### src/rtl/skid_pkg.sv
// -----------------------------------------------------------------------------
// skid_pkg
//   Shared constants for the registered skid buffer.
//   ST_W     : width of the occupancy/state code
//   S_EMPTY  : no beat held
//   S_BUSY   : one beat held in the main register
//   S_FULL   : main and skid registers both hold a beat
// The state code is also the occupancy count exported on occ_o.
// -----------------------------------------------------------------------------
package skid_pkg;

    localparam int ST_W = 2;

    typedef logic [ST_W-1:0] skid_state_t;

    localparam skid_state_t S_EMPTY = 2'd0;
    localparam skid_state_t S_BUSY  = 2'd1;
    localparam skid_state_t S_FULL  = 2'd2;

endpackage

### src/rtl/skid_sat_cnt.sv
// -----------------------------------------------------------------------------
// skid_sat_cnt
//   Saturating up-counter: counts cycles with inc_i high, sticks at all-ones.
//   Parameters:
//     W      : counter width
//   Ports:
//     clk    : rising-edge clock
//     reset  : synchronous active-low reset, clears the count
//     inc_i  : increment request for this cycle
//     cnt_o  : current count
// -----------------------------------------------------------------------------
module skid_sat_cnt #(
    parameter int W = 16
) (
    input  logic         clk,
    input  logic         reset,
    input  logic         inc_i,
    output logic [W-1:0] cnt_o
);

    logic [W-1:0] cnt_q;

    always_ff @(posedge clk) begin
        if (!reset) begin
            cnt_q <= '0;
        end else if (inc_i && (cnt_q != '1)) begin
            cnt_q <= cnt_q + W'(1);
        end
    end

    assign cnt_o = cnt_q;

endmodule

### src/rtl/skid_buffer_reg.sv
// -----------------------------------------------------------------------------
// skid_buffer_reg
//   Fully registered 2-entry skid buffer for a valid/ready stream. Downstream
//   valid/data come straight from the main register and upstream ready comes
//   from the skid occupancy, so no combinational path crosses the stage.
//
//   Handshake: a beat moves across an interface on a rising clk edge where
//   both valid and ready are 1. A source holding valid=1 keeps valid and data
//   stable until that edge; ready may change freely. Here
//     in_hs  = i_valid_i & i_ready_o
//     out_hs = e_valid_o & e_ready_i
//
//   Parameters:
//     DATA_W      : payload width
//     CNT_W       : stall counter width (statistics build only)
//   Ports:
//     clk         : rising-edge clock
//     reset       : synchronous active-low reset
//     flush_i     : synchronous flush, drops every held beat
//     i_valid_i   : upstream valid
//     i_data_i    : upstream payload
//     i_ready_o   : upstream ready
//     e_ready_i   : downstream ready
//     e_valid_o   : downstream valid (registered)
//     e_data_o    : downstream payload (registered)
//     occ_o       : beats held (0..2), equal to the internal state code
//     stall_cnt_o : cycles with e_valid_o=1 and e_ready_i=0, saturating;
//                   present only when SKID_STATS_EN is defined
//
//   Build option: define SKID_STATS_EN to add the stall counter and port.
// -----------------------------------------------------------------------------
module skid_buffer_reg
    import skid_pkg::*;
#(
    parameter int DATA_W = 8,
    parameter int CNT_W  = 16
) (
    input  logic              clk,
    input  logic              reset,
    input  logic              flush_i,
    input  logic              i_valid_i,
    input  logic [DATA_W-1:0] i_data_i,
    output logic              i_ready_o,
    input  logic              e_ready_i,
    output logic              e_valid_o,
    output logic [DATA_W-1:0] e_data_o,
    output logic [1:0]        occ_o
`ifdef SKID_STATS_EN
    ,
    output logic [CNT_W-1:0]  stall_cnt_o
`endif
);

    skid_state_t       state_q;
    logic [DATA_W-1:0] main_q;
    logic [DATA_W-1:0] skid_q;
    logic              main_v;
    logic              skid_v;
    logic              in_hs;
    logic              out_hs;

    assign main_v = (state_q == S_BUSY) || (state_q == S_FULL);
    assign skid_v = (state_q == S_FULL);

    // Outputs are forced to their idle values while reset is held low, so
    // they are clean even before the first reset edge has cleared the state.
    assign i_ready_o = reset & ~skid_v;
    assign e_valid_o = reset & main_v;
    assign e_data_o  = reset ? main_q : '0;
    assign occ_o     = reset ? state_q : '0;

    assign in_hs  = i_valid_i & i_ready_o;
    assign out_hs = e_valid_o & e_ready_i;

    always_ff @(posedge clk) begin
        if (!reset) begin
            state_q <= S_EMPTY;
            main_q  <= '0;
            skid_q  <= '0;
        end else if (flush_i) begin
            // Data registers keep their contents; only occupancy is dropped.
            state_q <= S_EMPTY;
        end else begin
            case (state_q)
                S_EMPTY: begin
                    if (in_hs) begin
                        main_q  <= i_data_i;
                        state_q <= S_BUSY;
                    end
                end
                S_BUSY: begin
                    if (in_hs && out_hs) begin
                        main_q <= i_data_i;
                    end else if (in_hs) begin
                        // Downstream stalled: park the new beat behind main.
                        skid_q  <= i_data_i;
                        state_q <= S_FULL;
                    end else if (out_hs) begin
                        state_q <= S_EMPTY;
                    end
                end
                S_FULL: begin
                    // i_ready_o is low here, so only the drain can happen.
                    if (out_hs) begin
                        main_q  <= skid_q;
                        state_q <= S_BUSY;
                    end
                end
                default: state_q <= S_EMPTY;
            endcase
        end
    end

`ifdef SKID_STATS_EN
    logic [CNT_W-1:0] stall_cnt;

    skid_sat_cnt #(
        .W (CNT_W)
    ) u_stall_cnt (
        .clk   (clk),
        .reset (reset),
        .inc_i (e_valid_o & ~e_ready_i),
        .cnt_o (stall_cnt)
    );

    assign stall_cnt_o = reset ? stall_cnt : '0;
`else
    // CNT_W only sizes the statistics counter; this empty block keeps the
    // parameter referenced in the plain build.
    if (CNT_W > 0) begin : g_no_stats
    end
`endif

endmodule

### config.mk
export PLATFORM = ihp-sg13g2
export DESIGN_NAME = skid_buffer_reg
export DESIGN_NICKNAME = d
export VERILOG_FILES = /design/src/rtl/skid_pkg.sv /design/src/rtl/skid_sat_cnt.sv /design/src/rtl/skid_buffer_reg.sv
export SDC_FILE = /design/constraint.sdc
export NUM_CORES = 1
export LEC_CHECK = 0
export ABC_AREA = 1
export BUFFER_PORTS_ARGS = -buffer_cell sg13g2_buf_2
export CAP_MARGIN = 20
export CORE_ASPECT_RATIO = 1.1
export CORE_UTILIZATION = 25
export CTS_BUF_LIST = sg13g2_buf_2
export CTS_CLUSTER_SIZE = 8
export DETAILED_ROUTE_END_ITERATION = 7
export GPL_ROUTABILITY_DRIVEN = 0
export GPL_TIMING_DRIVEN = 1
export PLACE_DENSITY = 0.39
export SYNTH_ARGS = -nofsm -noshare
export SYNTH_HDL_FRONTEND = slang
export SYNTH_HIERARCHICAL = 1
export SYNTH_SLANG_ARGS = --single-unit
### constraint.sdc
create_clock -name clk -period 2.3 [get_ports clk]
set_clock_uncertainty 0.05 [all_clocks]
set_input_delay 0.69 -clock clk [delete_from_list [all_inputs] [get_ports clk]]
set_output_delay 0.69 -clock clk [all_outputs]
set_load 0.005 [all_outputs]
## Word-level counts from Yosys, hierarchy flattened

Cells that the tools add are included.

- Bits in registers: 18
- Input port bits: 13
- Word-level logic and storage cells: 38

- Eq/ne operators: 7
- Mux-type cells: 12
- Bitwise operators: 8
- Reductions and logical operators: 8

Operators with widths:

| operator | count |
|---|---|
| two-way mux 8 bit | 4 |
| one-hot mux 8 bit (3 select lines) | 1 |
| two-way mux 2 bit | 6 |
| AND reduction 4 bit | 2 |
| one-hot mux 2 bit (3 select lines) | 1 |
| AND reduction 5 bit | 1 |
| bitwise AND 1 bit | 4 |
| != test 2 x 1 -> 1 bit (second input constant) | 2 |
| != test 2 bit (second input constant) | 2 |
| inverter 1 bit | 4 |
| != test 3 bit (second input constant) | 1 |
| nonzero test 3 bit | 1 |
| == test 2 x 1 -> 1 bit (second input constant) | 1 |
| == test 2 bit (second input constant) | 1 |
| logical NOT 2 bit | 1 |
| OR reduction 2 bit | 1 |
| logical AND 1 bit | 1 |
| logical OR 1 bit | 1 |

## Logic depth before layout (Yosys ltp)

Gate-level depths: netlist of run 1.

- Depth after elaboration: 8
- Mapped depth: 10
- Depth with buffers taken out: 9

## Least setup slack after synthesis of run 1

OpenSTA, ideal clock, no wires.

- Kind: input to output
- Start point: in reset
- End point: out e_data_o[0]
- Arrival: 1057 ps
- Slack: 503 ps
- Stages: 4
- Buffers on the path: 2
- Path through: buf_2 buf_1 nand2_1 inv_1

- Cells in the longest elaborated chain, start to end: 1

RTL lines:

| element | line | RTL |
|---|---|---|
| start, declared | skid_buffer_reg.sv:39 | `input logic reset,` |
| two-way mux 8 bit | skid_buffer_reg.sv:69 | `assign e_data_o = reset ? main_q : '0;` |
| end, declared | skid_buffer_reg.sv:46 | `output logic [DATA_W-1:0] e_data_o,` |

Every way passes these cells.

## Final worst setup path of run 1

- Start point: in reset
- End point: out e_data_o[4]

Same word-level chain as after synthesis.

==> impl_metrics.toml, run 1 <==
[status]
result_of_the_run = "completed"

[sta]
final.period_utilization = 0.8328
finalHoldViolations = 0
slew-limit-headroom = 0.9083
peak_freq_mhz = 522.1
setup_viols_final = 0
setup_repair_after_global_routing_missed_its_margin = "no"
worst-slew-pin-transition_ps = 229.8
worst_hold_slack_ps = 246.4
final_max_slew_viol_count = 0
final.setup.tns_ps = 0
drv_fanout = 0
fin_crit_ps = 1916

[critical_path]
critical_path.reg2reg.startpoint = "state_q[0]$_SDFFE_PP0P_"
startpoint_type = "input pin"
worst_path_arrival_ps = 1180
regToRegEndpoint = "skid_q[0]$_SDFFE_PN0P_"
reg2regPathDepth = 9
criticalPathCategory = "in2out"
critPathRequiredTime_ps = 1560
worst-path-max-fanout = 8
setup.reg_to_reg.worst_slack_ps = 950
worst_setup_end_kind = "primary output"

[floorplanning]
floorplan.tapcells = 0
initial_core_util = 0.2608
die_w_um = 120.5
core_region_area_um2 = 7708
fp.dieH_um = 129.1
num_io_pins = 25
floorplan.die_area_um2 = 15550
rows = 24

[worst_hold_path]
timing.hold.worst.start = "skid_q[1]$_SDFFE_PN0P_"
hold_path_class = "reg2reg"
timing.hold.worst_path_depth = 2
min_to = "skid_q[1]$_SDFFE_PN0P_"

[synth]
synth_top_area_cell = "sg13g2_dfrbpq_1"
synth_warnings = 3
number_of_synthesized_register_bits = 18
synth.top_cells.by_count = "sg13g2_nand2_1, sg13g2_inv_1, sg13g2_a21oi_1, sg13g2_dfrbpq_1"
post-synth-top-count-cell = "sg13g2_nand2_1"
netlist.area_leader.share = 0.4386
post_syn_instances = 156
yosys_most_used_dff = "sg13g2_dfrbpq_1"
register_area_share_after_synthesis = 0.4386
syn_area_per_cell_um2 = 12.89
netlist_area_um2 = 2010
netlist-cell-type-count = 20
synth.area.top_cells = "sg13g2_dfrbpq_1, sg13g2_nand2_1, sg13g2_a21oi_1"

[layout]
insertedDiodeCount = 0
nNetsFinal = 221
fillerInstances = 567
final_layout_size_suffix_gt1_frac = 0.1731
layout-area-overhead-vs-synth_pct = 20.13

[clock_network]
cts_max_level = 2
cts_inserted_buffers = 5
cts_tree = "built"
root_buffer = "sg13g2_buf_2"
clock_latency_ps = 200
cts.path.max_buffers = 2
clkSinkCount = 18
clkTransAtPathRegs_ps = 60
hold_buf_count_cts = 0
cts_repair_resize_count = 0
cts_post_setup_buffers_inserted = 0

[routing]
dr.first_iter.drc_count = 21
drcViolationCount = 0
number_of_iterations_in_the_first_detailed_routing_pass = 4
vias = 993
drt.antenna.violating_nets = 0
wl_per_cell_um = 18.16
route.final.wire_length_um = 3777
post_drt_via_cell_ratio = 4.774

[power]
vdd.ir_drop.worst_v = 0.002225
power_per_cell_area_nw_per_um2 = 257.3
p_leak_nw = 328.8

[global_routing]
antenna_found_initial = 0
grt_start_max_net_pins = 9
globalRouteTotalUtil = 0.03631
grt_first_pass_wirelength_um = 5940
first_global_vias = 1052
grt-ovfl-total = 0

[place]
post_detailed_placement_half_perimeter_wirelength_um = 3062
place.port_buffers = 24

[run]
max_cap_violations = 0
-- placed cells by master, fill, tap and decap left out --
cell	netlist	final
sg13g2_o21ai_1	9	9
sg13g2_nand4_1	2	2
sg13g2_a21oi_1	18	18
sg13g2_nor2b_1	8	8
sg13g2_a21oi_2	1	1
sg13g2_nand2b_1	8	8
sg13g2_nand2b_2	1	1
sg13g2_nand3_1	13	13
sg13g2_nand2_2	3	3
sg13g2_buf_2	3	29
sg13g2_buf_1	3	11
sg13g2_xnor2_1	1	1
sg13g2_inv_2	1	1
sg13g2_dfrbpq_1	18	18
sg13g2_nor3_2	1	1
sg13g2_inv_1	25	27
sg13g2_nor2_1	13	13
sg13g2_nand2_1	26	26
sg13g2_tiehi	1	18
-- worst max-delay path, cell delays in order --
cell            delay [ps]
sg13g2_buf_2           100
sg13g2_buf_1           180
sg13g2_nand2_1          90
sg13g2_inv_1            40
sg13g2_buf_2            70
-- area by class of cell --
| cell class | count | area [um2] | area share |
|---|---|---|---|
| clock buffer | 5 | 45.36 | 0.01878 |
| inverter | 26 | 143.3 | 0.05935 |
| timing repair buffer | 35 | 297.6 | 0.1232 |
| sequential | 18 | 881.8 | 0.3651 |
| multi-input combinational | 104 | 905.4 | 0.3749 |
| tie | 18 | 130.6 | 0.05409 |
| clock inverter | 2 | 10.89 | 0.004508 |
-- registers in the layout, indices dropped and copies added (netlist names) --
| signal | count |
|---|---|
| skid_q | 8 |
| state_q | 2 |
| main_q | 8 |
-- metrics by stage --
stage | instances | cell area, um2 | setup WS [ps] | power (mW) | util
3_5_place_dp | 201 | 2359 | 352.5 | 0.5063 | 0.3060
4_1_cts | 208 | 2415 | 352.4 | 0.6302 | 0.3133
6_report | 208 | 2415 | 384.5 | 0.6214 | 0.3133
3_3_place_gp | 201 | 2359 | 397.1 | 0.5062 | 0.3060
5_1_grt | 208 | 2415 | 305.7 | 0.6527 | 0.3133
2_1_floorplan | 173 | 2134 | 502.8 | 0.4841 | -
-- worst max-delay path by stage --
stage,start,endpoint,slack (ps)
floorplan,reset,e_data_o[0],500
global placement,reset,e_data_o[5],400
detailed placement,reset,e_data_o[2],350
CTS,reset,e_data_o[2],350
global route,reset,occ_o[1],310
finish,reset,e_data_o[4],380
-- power by group --
part           switching [mW]  total, mW  internal (mW)
clock                  0.0771      0.123         0.0460
sequential            0.00282      0.436          0.434
combinational          0.0327     0.0615         0.0288
total                   0.113      0.621          0.508
-- kinds of logic after synthesis --
family,share of synthesized area
AOI/OAI and AO/OA,0.1291
xor gates and xnor gates,0.007220
buffers and inverters,0.1074
DFF,0.4386
other,0.003610
and+or+nand+nor,0.3141
-- per-layer routing --
layer | GRT usage | wire length, um | share of wire
Metal2 | 0.08065 | 1916 | 0.51
Metal3 | 0.06601 | 1853 | 0.49
Metal4 | 0 | 7 | 0.0019
Metal5 | 0 | 0 | 0
Note: power is estimated with default switching activity, not from simulation.
==> run 2: changes to the inputs <==
- ABC_AREA: 1 -> 0
- PLACE_DENSITY: 0.39 -> 0.42
- clock period: 2.3 -> 1.65 ns (I/O delays scaled with it)
==> run 2 against run 1 <==
Utilization increased by 1.2 points. Synthesized area decreased by 14%. Sequential power increased by 39%. Hold slack improved by 16 ps. Sequential share of layout area increased by 5.0 points. Non-clock buffer count decreased by 5. Worst setup slack got worse by 190 ps. First-iteration DRC count increased by 33%. Count of clock-buffer cells in the layout unchanged. Register-to-register slack got worse by 410 ps. Largest cell class is now sequential cells.
==> impl_metrics.toml, run 2 <==
[status]
result_of_the_run = "completed"

[layout]
layout.cells.most_common_list = "sg13g2_buf_2, sg13g2_dfrbpq_1, sg13g2_tiehi"
insertedDiodeCount = 0
reg_top3 = "main_q x8, skid_q x8, state_q x2"
fillerInstances = 460
post_layout_nonfiller_instances = 145
nNetsFinal = 158
layout_commonest_cell = "sg13g2_buf_2"
final_layout_size_suffix_gt1_frac = 0.2345
layout-area-overhead-vs-synth_pct = 23.50
finish.utilization = 0.3248

[synth]
number_of_synthesized_register_bits = 18
syn_area_per_cell_um2 = 18.32
synth.top_cells.by_count = "sg13g2_dfrbpq_1, sg13g2_mux2_1, sg13g2_a21oi_1, sg13g2_nand2b_1, sg13g2_and2_1"
synth_top_area_cell = "sg13g2_dfrbpq_1"
post_syn_instances = 94
register_area_share_after_synthesis = 0.5121
synth_warnings = 3
netlist_area_um2 = 1722
yosys_most_used_dff = "sg13g2_dfrbpq_1"
post-synth-top-count-cell = "sg13g2_dfrbpq_1"
netlist.area_leader.share = 0.5121
synth.area.top_cells = "sg13g2_dfrbpq_1, sg13g2_mux2_1, sg13g2_a21oi_1"
netlist-cell-type-count = 20

[routing]
wl_per_cell_um = 20.90
route.final.wire_length_um = 3031
vias = 709
dr.first_iter.drc_count = 28
post_drt_via_cell_ratio = 4.890
drcViolationCount = 0
metal2_length_um = 1698
detailroute.wirelength.metal3_um = 1316
metal4_wirelength_um = 16
drt.antenna.violating_nets = 0
number_of_iterations_in_the_first_detailed_routing_pass = 3

[sta]
drv_fanout = 0
post-route-worst-setup-slack_ps = 198.3
worst_hold_slack_ps = 262.1
setup_viols_final = 0
final.period_utilization = 0.8798
slew-limit-headroom = 0.9026
worst-slew-pin-transition_ps = 244.3
fin_crit_ps = 1452
finalHoldViolations = 0
final.setup.tns_ps = 0
setup_repair_after_global_routing_missed_its_margin = "no"
peak_freq_mhz = 688.8
final_max_slew_viol_count = 0

[floorplanning]
initial_core_util = 0.2630
floorplan.tapcells = 0
die_w_um = 114.1
num_io_pins = 25
fp.dieH_um = 122.0
rows = 22
core_region_area_um2 = 6546
floorplan.die_area_um2 = 13930

[power]
vdd.ir_drop.worst_v = 0.001393
power_per_cell_area_nw_per_um2 = 391.0
p_leak_nw = 279.2

[clock_network]
root_buffer = "sg13g2_buf_2"
hold_buf_count_cts = 0
clkSinkCount = 18
cts.path.max_buffers = 2
cts_post_setup_buffers_inserted = 0
clock_latency_ps = 190
cts_tree = "built"
cts_inserted_buffers = 5
cts_repair_resize_count = 0
clkTransAtPathRegs_ps = 60
cts_max_level = 2

[place]
post_detailed_placement_half_perimeter_wirelength_um = 2401
place.port_buffers = 24
pre_cts_ws_ps = 186.4
placed_cells = 138

[global_routing]
first_global_vias = 740
globalRouteTotalUtil = 0.03224
antenna_found_initial = 0
grt_start_max_net_pins = 9
grt_first_pass_wirelength_um = 4665
grt-ovfl-total = 0

[critical_path]
critPathRequiredTime_ps = 1100
startpoint_type = "input pin"
crit_path_cell_trace = "buf_2 > buf_2 > and2_1 > buf_2"
critical-path-slowest-cell = "sg13g2_buf_2"
worst_path_arrival_ps = 910
worst_setup_end_kind = "primary output"
worst-path-max-fanout = 8
timing.critical_path.slowest_cell_delay_ps = 130
criticalPathCategory = "in2out"
crit_top_cell = "sg13g2_buf_2"

[worst_hold_path]
hold_path_class = "reg2reg"

[run]
max_cap_violations = 0
[run 2: routing by layer]
metal	vias up	part of all wire	GRT usage
Metal5	-	0	0
Metal4	0	0.0053	0
Metal3	4	0.43	0.04979
Metal2	294	0.56	0.08319
Metal1	411	-	-
[run 2: cell type report]
class / instances / area (um2) / area share
timing repair buffer: 30 / 263.1 / 0.1237
tie: 18 / 130.6 / 0.06143
clock inverter: 2 / 10.89 / 0.005119
inverter: 3 / 16.33 / 0.007679
clock buffer: 5 / 45.36 / 0.02133
sequential: 18 / 881.8 / 0.4147
multi-input combinational: 69 / 778.4 / 0.3660
[run 2: power breakdown]
| group | total [mW] | internal (mW) | switching (mW) |
|---|---|---|---|
| sequential | 0.605 | 0.602 | 0.00294 |
| combinational | 0.0628 | 0.0336 | 0.0292 |
| clock | 0.164 | 0.0640 | 0.0994 |
[run 2: logic make-up after synthesis]
| family | count (synthesis) | share of synthesized area |
|---|---|---|
| muxes | 16 | 0.1686 |
| buffers and inverters | 6 | 0.03161 |
| other | 1 | 0.004215 |
| and+or+nand+nor | 39 | 0.2086 |
| AOI/OAI and AO/OA | 14 | 0.07480 |
| DFF | 18 | 0.5121 |
[run 2: final timing paths]
| kind | start | endpoint | slack, ps | cells after the start |
|---|---|---|---|---|
| worst max-delay path | reset | e_data_o[6] | 200 | 4 |
| worst min-delay path | skid_q[0]$_SDFFE_PN0P_ | skid_q[0]$_SDFFE_PN0P_ | 260 | 2 |
| worst max register to register | state_q[0]$_SDFFE_PP0P_ | main_q[6]$_SDFFE_PN0P_ | 540 | 4 |
| worst min register to register | skid_q[0]$_SDFFE_PN0P_ | skid_q[0]$_SDFFE_PN0P_ | 260 | 2 |
[run 2: stage by stage]
stage	cell area, um2	power (mW)
global route	2126	0.8703
floorplan	1845	0.6522
detailed placement	2070	0.6795
global placement	2070	0.6794
CTS	2126	0.8437
finish	2126	0.8314
[run 2: worst max-delay path, delay by kind of cell]
family | cells | cell delay (ps)
buffers and inverters | 3 | 290
and+or+nand+nor | 1 | 120
==> run 3: changes to the inputs <==
- BUFFER_PORTS_ARGS: -buffer_cell sg13g2_buf_2 -> -buffer_cell sg13g2_buf_1
==> run 3 against run 2 <==
Routed wire length fell by 3.4%. Clock power barely moved. Sequential share of layout area increased by 1.0 points. Highest routed layer unchanged.
==> impl_metrics.toml, run 3 (synthesis results as in run 2) <==
[status]
result_of_the_run = "completed"

[global_routing]
grt-ovfl-total = 0
antenna_found_initial = 0
first_global_vias = 754
globalRoutemetal4Util = 0
globalRoute.busiestLayer = "Metal2"
grt.metal2_usage = 0.07591
globalRouteTotalUtil = 0.03149
grt_start_max_net_pins = 9
grt_first_pass_wirelength_um = 4572
metal3_usage = 0.05270

[clock_network]
clkTransAtPathRegs_ps = 60
cts_repair_resize_count = 0
cts_inserted_buffers = 5
cts.path.max_buffers = 2
cts_post_setup_buffers_inserted = 0
cts_tree = "built"
clock_latency_ps = 190
cts_max_level = 2
hold_buf_count_cts = 0
root_buffer = "sg13g2_buf_2"
clkSinkCount = 18

[routing]
dr.first_iter.drc_count = 12
vias = 707
route.final.wire_length_um = 2927
wl_per_cell_um = 20.33
drt.antenna.violating_nets = 0
number_of_iterations_in_the_first_detailed_routing_pass = 2
post_drt_via_cell_ratio = 4.910
drcViolationCount = 0

[power]
power_per_cell_area_nw_per_um2 = 399.7
p_leak_nw = 279.5
vdd.ir_drop.worst_v = 0.001160
switching_share = 0.1624
power.share.clock = 0.201
power.combinational.fraction = 0.070
net-switching-power_mw = 0.1347
pwr-share-seq = 0.729
power.internal_mw = 0.6946

[critical_path]
timing.critical_path.slowest_cell_delay_ps = 140
startpoint_type = "input pin"
crit_path_cell_trace = "buf_1 > buf_2 > and2_1 > buf_1"
reg2regPathDepth = 5
worst_path_arrival_ps = 950
worst-path-max-fanout = 8
worst_setup_end_kind = "primary output"
worstSetupStartpoint = "reset"
critPathRequiredTime_ps = 1100
setup.reg_to_reg.worst_slack_ps = 510
critical-path-slowest-cell = "sg13g2_buf_2"
crit_top_cell = "sg13g2_buf_1"
critPathCapture = "e_data_o[4]"
regToRegEndpoint = "skid_q[5]$_SDFFE_PN0P_"
criticalPathCategory = "in2out"
critical_path.reg2reg.startpoint = "state_q[0]$_SDFFE_PP0P_"

[run]
max_cap_violations = 0

[floorplanning]
floorplan.tapcells = 0
fp.dieH_um = 122.0
rows = 22
floorplan.die_area_um2 = 13930
core_region_area_um2 = 6546
num_io_pins = 25
die_w_um = 114.1
initial_core_util = 0.2630

[layout]
layout-area-overhead-vs-synth_pct = 20.55
finalInstanceArea_um2 = 2076
fillerInstances = 472
nNetsFinal = 157
post_layout_nonfiller_instances = 144
reg_top3 = "main_q x8, skid_q x8, state_q x2"
insertedDiodeCount = 0
layout_commonest_cell = "sg13g2_buf_1"
layout.cells.most_common_list = "sg13g2_buf_1, sg13g2_dfrbpq_1, sg13g2_tiehi"
final_layout_size_suffix_gt1_frac = 0.06944

[sta]
finalHoldViolations = 0
setup_viols_final = 0
slew-limit-headroom = 0.9039
final.period_utilization = 0.9042
peak_freq_mhz = 670.3
final_max_slew_viol_count = 0
drv_fanout = 0
setup_repair_after_global_routing_missed_its_margin = "no"
final.setup.tns_ps = 0
worst-slew-pin-transition_ps = 241.0
fin_crit_ps = 1492

[place]
place.port_buffers = 24
postPlaceCellArea_um2 = 2019
placed_cells = 137
post_detailed_placement_half_perimeter_wirelength_um = 2336

[worst_hold_path]
hold_path_class = "reg2reg"
[run 3: cell count changes in the layout (fill, tap and decap cells not counted), sizes merged]
cell	change
buf	-1
[run 3: power by group through the flow]
stage | combinational (mW) | sequential [mW] | clock [mW]
final | 0.0581 | 0.605 | 0.167
after global routing | 0.0667 | 0.603 | 0.199
after CTS | 0.0592 | 0.605 | 0.173
after detailed placement | 0.0591 | 0.615 | 0
after global placement | 0.0586 | 0.615 | 0
after floorplan | 0.0377 | 0.614 | 0
[run 3: layout make-up]
type	count	area (um2)	share of cell area
inverters	3	16.33	0.007867
clock inverters	2	10.89	0.005245
flip-flops and latches	18	881.8	0.4248
tie cells	18	130.6	0.06294
multi-input cells	69	778.4	0.3750
repair buffers	29	212.3	0.1023
clock buffers	5	45.36	0.02185
[run 3: stage by stage]
stage	power, mW	util	hold WS (ps)	setup slack (ps)
after floorplan	0.6522	-	232.1	257.2
after global placement	0.6739	0.3085	242.6	145.1
after detailed placement	0.6744	0.3085	247.7	129.0
after CTS	0.8369	0.3171	266.9	136.9
after global routing	0.8691	0.3171	288.9	82.46
final	0.8296	0.3171	264.4	158.1
[run 3: layer usage]
| metal | share of wire | vias up | wire length, um |
|---|---|---|---|
| Metal1 | - | 407 | - |
| Metal2 | 0.54 | 298 | 1585 |
| Metal3 | 0.46 | 2 | 1335 |
| Metal4 | 0.0020 | 0 | 6 |
| Metal5 | 0 | - | 0 |
[run 3: worst min-delay path by stage]
stage	startpoint	endpoint	slack [ps]	depth (start not counted)
3_3_place_gp	skid_q[6]$_SDFFE_PN0P_	skid_q[6]$_SDFFE_PN0P_	240	2
3_5_place_dp	skid_q[7]$_SDFFE_PN0P_	skid_q[7]$_SDFFE_PN0P_	250	2
2_1_floorplan	skid_q[1]$_SDFFE_PN0P_	skid_q[1]$_SDFFE_PN0P_	230	2
6_report	skid_q[7]$_SDFFE_PN0P_	skid_q[7]$_SDFFE_PN0P_	260	2
4_1_cts	skid_q[7]$_SDFFE_PN0P_	skid_q[7]$_SDFFE_PN0P_	270	2
5_1_grt	skid_q[0]$_SDFFE_PN0P_	skid_q[0]$_SDFFE_PN0P_	290	2
[run 3: critical path, delay by kind of cell]
| kind | cells | cell delay [ps] |
|---|---|---|
| buffers and inverters | 3 | 330 |
| and+or+nand+nor | 1 | 120 |
